**config.mk**
```make
export PLATFORM = ihp-sg13g2
export DESIGN_NAME = quad_encoder_emulator
export DESIGN_NICKNAME = d
export VERILOG_FILES = /design/src/rtl/quad_encoder_emulator.sv
export SDC_FILE = /design/constraint.sdc
export NUM_CORES = 1
export LEC_CHECK = 0
export BUFFER_PORTS_ARGS = -buffer_cell sg13g2_buf_2
export CORE_AREA = 20 20 96 173
export CTS_BUF_LIST = sg13g2_buf_4 sg13g2_buf_8 sg13g2_buf_16
export DETAILED_ROUTE_END_ITERATION = 6
export DIE_AREA = 0 0 116 193
export PLACE_DENSITY = 0.73
export SYNTH_ARGS = -nofsm -noshare
export SYNTH_HDL_FRONTEND = slang
export SYNTH_SLANG_ARGS = --single-unit
```
**constraint.sdc**
```tcl
create_clock -name clk -period 3 [get_ports clk]
set_clock_uncertainty 0.1 [all_clocks]
set_input_delay 0.6 -clock clk [delete_from_list [all_inputs] [get_ports clk]]
set_output_delay 0.6 -clock clk [all_outputs]
set_load 0.1 [all_outputs]
```
**src/rtl/quad_encoder_emulator.sv**
```systemverilog
// Quadrature encoder / pushbutton emulator: plays CW/CCW detent sequences on A/B
// and short, long or double presses on PB, one command at a time.
module quad_encoder_emulator #(
    parameter int unsigned STEP_DIV     = 1000,
    parameter int unsigned PB_SHORT_CYC = 50000,
    parameter int unsigned PB_LONG_CYC  = 2000000,
    parameter int unsigned PB_GAP_CYC   = 20000
) (
    input  logic       clk,
    input  logic       rstn,
    input  logic       cmd_valid,
    output logic       cmd_ready,
    input  logic [1:0] cmd_op,
    input  logic [3:0] cmd_arg,
    input  logic       abort,
    output logic       A,
    output logic       B,
    output logic       PB,
    output logic       busy,
    output logic       done,
    output logic       aborted
);

    typedef enum logic [2:0] {
        ST_IDLE       = 3'd0,
        ST_STEP       = 3'd1,
        ST_PRESS_HI   = 3'd2,
        ST_PRESS_GAP  = 3'd3,
        ST_PRESS_HI2  = 3'd4,
        ST_PRESS_GAP2 = 3'd5,
        ST_DONE       = 3'd6
    } state_t;

    localparam logic [23:0] STEP_RELOAD = 24'(STEP_DIV - 32'd1);
    localparam logic [23:0] SHORT_LEN   = 24'(PB_SHORT_CYC);
    localparam logic [23:0] LONG_LEN    = 24'(PB_LONG_CYC);
    localparam logic [23:0] GAP_LEN     = 24'(PB_GAP_CYC);

    // Gray position 0..3 to (A,B); CW walks the position upward, CCW downward.
    function automatic logic [1:0] ab_of_pos(input logic [1:0] pos);
        logic [1:0] ab;
        case (pos)
            2'd0:    ab = 2'b11;
            2'd1:    ab = 2'b01;
            2'd2:    ab = 2'b00;
            2'd3:    ab = 2'b10;
            default: ab = 2'b11;
        endcase
        return ab;
    endfunction

    state_t      state_r, state_s;
    logic [23:0] timer_r, timer_s;
    logic [5:0]  cnt_r, cnt_s;
    logic [5:0]  tgt_r, tgt_s;
    logic [1:0]  pos_r, pos_s;
    logic        ccw_r, ccw_s;
    logic        dbl_r, dbl_s;
    logic        a_r, a_s;
    logic        b_r, b_s;
    logic        pb_r, pb_s;
    logic        busy_r;
    logic        done_r, done_s;
    logic        aborted_r, aborted_s;

    assign cmd_ready = (state_r == ST_IDLE);
    assign A         = a_r;
    assign B         = b_r;
    assign PB        = pb_r;
    assign busy      = busy_r;
    assign done      = done_r;
    assign aborted   = aborted_r;

    // Next-state, timer and output-level computation.
    always_comb begin
        state_s   = state_r;
        timer_s   = timer_r;
        cnt_s     = cnt_r;
        tgt_s     = tgt_r;
        pos_s     = pos_r;
        ccw_s     = ccw_r;
        dbl_s     = dbl_r;
        a_s       = a_r;
        b_s       = b_r;
        pb_s      = pb_r;
        done_s    = 1'b0;
        aborted_s = 1'b0;

        case (state_r)
            ST_IDLE: begin
                if (cmd_valid) begin
                    // Malformed commands run as a zero-length step: done one cycle later.
                    state_s = ST_STEP;
                    timer_s = 24'd0;
                    cnt_s   = 6'd0;
                    tgt_s   = 6'd0;
                    pos_s   = 2'd0;
                    ccw_s   = 1'b0;
                    dbl_s   = 1'b0;
                    case (cmd_op)
                        2'b00, 2'b01: begin
                            tgt_s = {cmd_arg, 2'b00};
                            ccw_s = cmd_op[0];
                        end
                        2'b10: begin
                            if ((cmd_arg[3:2] == 2'b00) && (cmd_arg[1:0] != 2'b00)) begin
                                state_s = ST_PRESS_HI;
                                timer_s = (cmd_arg[1:0] == 2'b10) ? LONG_LEN : SHORT_LEN;
                                dbl_s   = (cmd_arg[1:0] == 2'b11);
                            end else begin
                                state_s = ST_STEP;
                            end
                        end
                        default: state_s = ST_STEP;
                    endcase
                end else begin
                    state_s = ST_IDLE;
                end
            end
            ST_STEP: begin
                if (timer_r == 24'd0) begin
                    if (cnt_r == tgt_r) begin
                        state_s = ST_DONE;
                        done_s  = 1'b1;
                    end else begin
                        pos_s      = ccw_r ? (pos_r - 2'd1) : (pos_r + 2'd1);
                        {a_s, b_s} = ab_of_pos(pos_s);
                        cnt_s      = cnt_r + 6'd1;
                        timer_s    = STEP_RELOAD;
                    end
                end else begin
                    timer_s = timer_r - 24'd1;
                end
            end
            ST_PRESS_HI, ST_PRESS_HI2: begin
                pb_s = 1'b1;
                if (timer_r < 24'd2) begin
                    state_s = (state_r == ST_PRESS_HI) ? ST_PRESS_GAP : ST_PRESS_GAP2;
                    timer_s = GAP_LEN;
                end else begin
                    timer_s = timer_r - 24'd1;
                end
            end
            ST_PRESS_GAP, ST_PRESS_GAP2: begin
                pb_s = 1'b0;
                // The second pulse is entered a cycle early so PB rises right after the gap.
                if ((state_r == ST_PRESS_GAP) && dbl_r) begin
                    if (timer_r < 24'd2) begin
                        state_s = ST_PRESS_HI2;
                        timer_s = SHORT_LEN;
                    end else begin
                        timer_s = timer_r - 24'd1;
                    end
                end else if (timer_r == 24'd0) begin
                    state_s = ST_DONE;
                    done_s  = 1'b1;
                end else begin
                    timer_s = timer_r - 24'd1;
                end
            end
            ST_DONE: begin
                state_s = ST_IDLE;
            end
            default: begin
                state_s = ST_IDLE;
            end
        endcase

        if (abort && (state_r != ST_IDLE) && (state_r != ST_DONE)) begin
            state_s   = ST_DONE;
            timer_s   = 24'd0;
            cnt_s     = 6'd0;
            pos_s     = 2'd0;
            a_s       = 1'b1;
            b_s       = 1'b1;
            pb_s      = 1'b0;
            done_s    = 1'b1;
            aborted_s = 1'b1;
        end else begin
            aborted_s = aborted_s;
        end
    end

    // State, counters and registered outputs.
    always_ff @(posedge clk or negedge rstn) begin
        if (!rstn) begin
            state_r   <= ST_IDLE;
            timer_r   <= 24'd0;
            cnt_r     <= 6'd0;
            tgt_r     <= 6'd0;
            pos_r     <= 2'd0;
            ccw_r     <= 1'b0;
            dbl_r     <= 1'b0;
            a_r       <= 1'b1;
            b_r       <= 1'b1;
            pb_r      <= 1'b0;
            busy_r    <= 1'b0;
            done_r    <= 1'b0;
            aborted_r <= 1'b0;
        end else begin
            state_r   <= state_s;
            timer_r   <= timer_s;
            cnt_r     <= cnt_s;
            tgt_r     <= tgt_s;
            pos_r     <= pos_s;
            ccw_r     <= ccw_s;
            dbl_r     <= dbl_s;
            a_r       <= a_s;
            b_r       <= b_s;
            pb_r      <= pb_s;
            busy_r    <= (state_s != ST_IDLE);
            done_r    <= done_s;
            aborted_r <= aborted_s;
        end
    end

endmodule

```
# Word level (Yosys, flattened, before mapping)
# Cells that the tools add are included.
# totals
ff_bits,49
input_bits,10
wordCells,119
# classes
add_sub_neg,4
reduce_logical,24
mux,57
eq_ne,20
order_cmp,1
# ops
op,count
2-to-1 mux 24 bit,8
one-hot mux 24 bit (4 select lines),1
2-to-1 mux 21 bit,3
2-to-1 mux 6 bit,5
2-to-1 mux 3 bit,9
zero test 24 bit,1
< comparator 24 x 2 -> 1 bit (second input constant),1
subtractor 24 x 1 -> 24 bit (second input constant),1
2-to-1 mux 1 bit,18
2-to-1 mux 2 bit,7
one-hot mux 3 bit (4 select lines),1
one-hot mux 6 bit (2 select lines),1
nonzero test 3 bit,4
equality test 2 bit (second input constant),5
inequality test 3 bit (second input constant),3
inequality test 4 bit (second input constant),2
one-hot mux 2 bit (4 select lines),1
AND reduction 4 bit,2
adder 6 x 1 -> 6 bit (second input constant),1
equality test 3 x 2 -> 1 bit (second input constant),2
equality test 3 bit (second input constant),2
equality test 6 bit,1
zero test 2 bit,3
nonzero test 2 bit,3
14 further kinds,21

# Logic depth before layout (Yosys ltp)
# logic_depth
word_depth,8
ltp_mapped,10

# Least setup slack after synthesis
# No wires, ideal clock.
# synth_path
path_type,reg-to-reg
startpoint,register state_r[1]
endpoint,register timer_r[10]
t_arrival_ns,1.978
path_stages_with_launch,7
slack_ns,0.784
t_required_ns,2.762
setup_ns,0.138
path_buffers,1
cell_sequence,dfrbpq_1 -> buf_4 -> nor3_1 -> nor2b_1 -> nor4_1 -> nor4_1 -> a221oi_1
# synth_via
elab_cells_between_ends,21
# synth_lines
element,line,text
start: declaration,52,"state_t state_r, state_s;"
start signal: assignment,201,state_r <= state_s;
zero test 3 bit *,n/a,
via cmd_ready,12,"output logic cmd_ready,"
inequality test 3 x 2 -> 1 bit (no line) (tied with other cells),n/a,
AND reduction 4 bit (no line) / 2-to-1 mux 24 bit (equally long branches),n/a,
end signal: assignment,202,timer_r <= timer_s;
end: declaration,53,"logic [23:0] timer_r, timer_s;"
# Mark *: on every way through the listed nets, which the timed path passes. The rest lies on a longest branch.
# A chain may end at the register's enable or synchronous reset.

# Worst setup path after layout
# layout_path
startpoint,register timer_r[1]
endpoint,register timer_r[17]
# layout_via
elab_chain_len,5
elab_cells_between_ends,13
# layout_lines
element,line,text
subtractor 24 x 1 -> 24 bit / < comparator 24 x 2 -> 1 bit (equally long branches),n/a,
2-to-1 mux 24 bit (on tied branches),"154, 148",
2-to-1 mux 24 bit,147,if ((state_r == ST_PRESS_GAP) && dbl_r) begin
one-hot mux 24 bit (4 select lines),89,case (state_r)
2-to-1 mux 24 bit,169,if (abort && (state_r != ST_IDLE) && (state_r != ST_DONE)) begin
# Several ways; a longest one is shown, not always the timed one. The select of a mux whose other input is x is not followed.

==> out/qor.csv <==
stage;metric;value;unit
run_status;status;finished clean;
min_path;min-delay-start;timer_r[23]$_DFFE_PN0P_;
final_layout;stdcell_area;5840;um^2
flow_run;cap_violations;0;
clocking;tritoncts;done;
routing;metal3_length;3640;um
final_layout;final_common_cell;dfrbpq_1;
routing;post_drt_wl_per_cell;30.1;um
setup_path;cp_common_cell;nor4_1;
timing;hold_violations;0;
placement;gp_congestion;0.500;
routing;firstDrtPassIters;4;
routing;wl_metal4;1800;um
logic_synthesis;yosysSeqAreaShare;0.419;
routing;drtIter0Drc;343;
setup_path;ff2ff_setup_slack;920;ps
timing;min_period;2080;ps
final_layout;drive_gt1_frac;0.0821;
timing;timing.hold.ws;194;ps
power_and_ir_drop;vdd_drop_max;6.54;mV
clocking;cts_max_level;3;
logic_synthesis;yosys_warnings;1;
global_routing;grt_pass1_vias;2755;
final_layout;multi_input_area;2910;um^2
floorplan;die_x;116;um
clocking;path_clk_slew;30;ps
floorplan;rows;39;
final_layout;areaGrowthSynthToFinish;6.21;%
min_path;worstHoldPathType;reg -> reg;
timing;setup_ws;922;ps
logic_synthesis;ys_seq_elements;47;
final_layout;n_antenna_cell;0;
placement;placed_cell_area;5620;um^2
timing;slew_headroom;0.791;
setup_path;r2r_start;timer_r[1]$_DFFE_PN0P_;
setup_path;cpMaxStageDelayCell;nand4_1;
clocking;worstSkewPairLatency;180;ps
floorplan;pin_count;17;
logic_synthesis;synth_area;5490;um^2
timing;setup_viol;0;
floorplan;nWellTaps;0;
min_path;holdPathEnd;timer_r[23]$_DFFE_PN0P_;
logic_synthesis;synthesis.nets;380;
power_and_ir_drop;p_leak;0.352;uW
power_and_ir_drop;power.density;523;nW/um^2
routing;drc;0;
placement;port_buffers;16;
clocking;cts-buffers-inserted;9;
global_routing;overflow;0;
min_path;hold-path-cell-count;1;
global_routing;grt_first_pass_wirelength;18700;um
setup_path;cp.required;2960;ps
timing;tightest_slew;524;ps
logic_synthesis;syn_area_per_cell;14.8;um^2
global_routing;grt_antenna_before_repair;0;
routing;via_per_inst;7.51;
clocking;clock_path_buffers;2;
final_layout;fin_nets;413;
timing;fin_crit_sh;0.693;
global_routing;grt_max_degree;9;
placement;hpwlAfterDp;9860;um
logic_synthesis;synth_cell_types;34;
final_layout;final_cell_count_no_fill;402;
routing;metal2_length;6640;um
setup_path;crit_type;reg -> reg;
floorplan;start_util;0.491;
setup_path;crit_fanout;8;
clocking;cts-root-buf;buf_8;
setup_path;critPathCaptureType;flip-flop;
setup_path;path_cells;nor4_1 -> nand4_1 -> nor4_1 -> o21ai_1 -> a21o_1;
floorplan;die_area;22400;um^2
clocking;cts_setup_buffers;0;
routing;ant_nets;0;
timing;rsz0062_at_grt;no;
routing;finalWirelength;12100;um
floorplan;die_h;193;um
floorplan;core_area;11200;um^2
setup_path;critPathArrivalTime;2040;ps
logic_synthesis;syn_inst;370;
final_layout;fill_cells;679;
setup_path;r2r_cells;5;
clocking;clock-sinks;47;
routing;vias;3021;
timing;finalSetupTns;0;ps
clocking;ctsHoldBuffers;0;
setup_path;max_stage_delay;550;ps
placement;place_ws;868;ps
final_layout;final-seq-area;2300;um^2
clocking;ctsResizeCount;0;
setup_path;cp-start-kind;flip-flop;
timing;slew_viol_final;0;
timing;fanout_violations;0;
timing;clock.fmax;481;MHz
setup_path;r2r-end;timer_r[17]$_DFFE_PN0P_;
final_layout;mostFrequentLayoutCells;dfrbpq_1, o21ai_1, nand2_1, nor2_1, a21oi_1;
placement;dp.cells;392;
global_routing;grt_usage;0.0786;
==> routing by layer <==
layer	up-vias	share of wire	global-route usage
Metal5	-	0	0
Metal2	1400	0.55	0.243
Metal3	189	0.30	0.0758
Metal4	2	0.15	0.0244
Metal1	1430	-	-
==> through the flow <==
stage | utilization | total power (uW)
after CTS | 0.522 | 3040
after floorplan | - | 2330
after detailed placement | 0.502 | 2650
after global placement | 0.502 | 2640
after global routing | 0.522 | 3230
final | 0.522 | 3050
==> area by class of cell <==
type                    count  area share
clock buffers               9      0.0364
clock inverters             1    0.000933
inverters                  17      0.0162
multi-input cells         289       0.498
flip-flops and latches     47       0.395
repair buffers             39      0.0535
==> state kept, by name (all words and copies together) (netlist names) <==
signal / cells
timer_r: 24
cnt_r: 6
dbl_r: 1
state_r: 3
ccw_r: 1
tgt_r: 4
B: 1
PB: 1
pos_r: 2
aborted: 1
busy: 1
done: 1
A: 1
==> logic make-up (layout without fill, tap and decap cells) <==
logic type,after synthesis,after routing,share of synthesized area
compound gates,106,106,0.200
flops,47,47,0.419
xor+xnor,14,14,0.0370
mux,2,2,0.00661
simple gates,167,167,0.285
buf+inv,34,66,0.0515
==> critical path, delay by kind of cell, from the launching register on <==
family           cells  cell delay, ps
AND/OR/NAND/NOR      3            1370
flip-flops           1             240
AO/OA/AOI/OAI        2             250
==> Yosys cell counts, drive strengths merged <==
library cell,n,area share
a21o,19,0.044
a21oi,25,0.041
a221oi,10,0.026
a22oi,9,0.018
and2,12,0.020
and3,6,0.014
and4,3,0.0079
buf,17,0.034
dfrbpq,47,0.42
inv,17,0.017
mux2,2,0.0066
nand2,40,0.053
nand2b,7,0.012
nand3,11,0.018
nand3b,3,0.0069
nand4,6,0.012
nor2,29,0.039
nor2b,6,0.011
nor3,14,0.023
nor4,16,0.040
o21ai,43,0.071
or2,7,0.012
or3,1,0.0023
or4,6,0.016
xnor2,3,0.0079
xor2,11,0.029
==> report_power, final <==
part / switching, uW / internal (uW)
Clock: 153 / 221
Sequential: 135 / 1130
Combinational: 956 / 459
Total: 1240 / 1810
==> worst max path at each step <==
stage	from	end	slack, ps	cells past startpoint
floorplan	state_r[1]$_DFF_PN0_	timer_r[10]$_DFFE_PN0P_	780	6
global placement	cmd_op[1]	timer_r[7]$_DFFE_PN0P_	920	7
detailed placement	abort	timer_r[3]$_DFFE_PN0P_	870	9
CTS	timer_r[1]$_DFFE_PN0P_	timer_r[17]$_DFFE_PN0P_	920	5
global route	state_r[2]$_DFF_PN0_	timer_r[7]$_DFFE_PN0P_	780	8
finish	timer_r[1]$_DFFE_PN0P_	timer_r[17]$_DFFE_PN0P_	920	5
No activity file was read; power rests on OpenSTA's default activity.
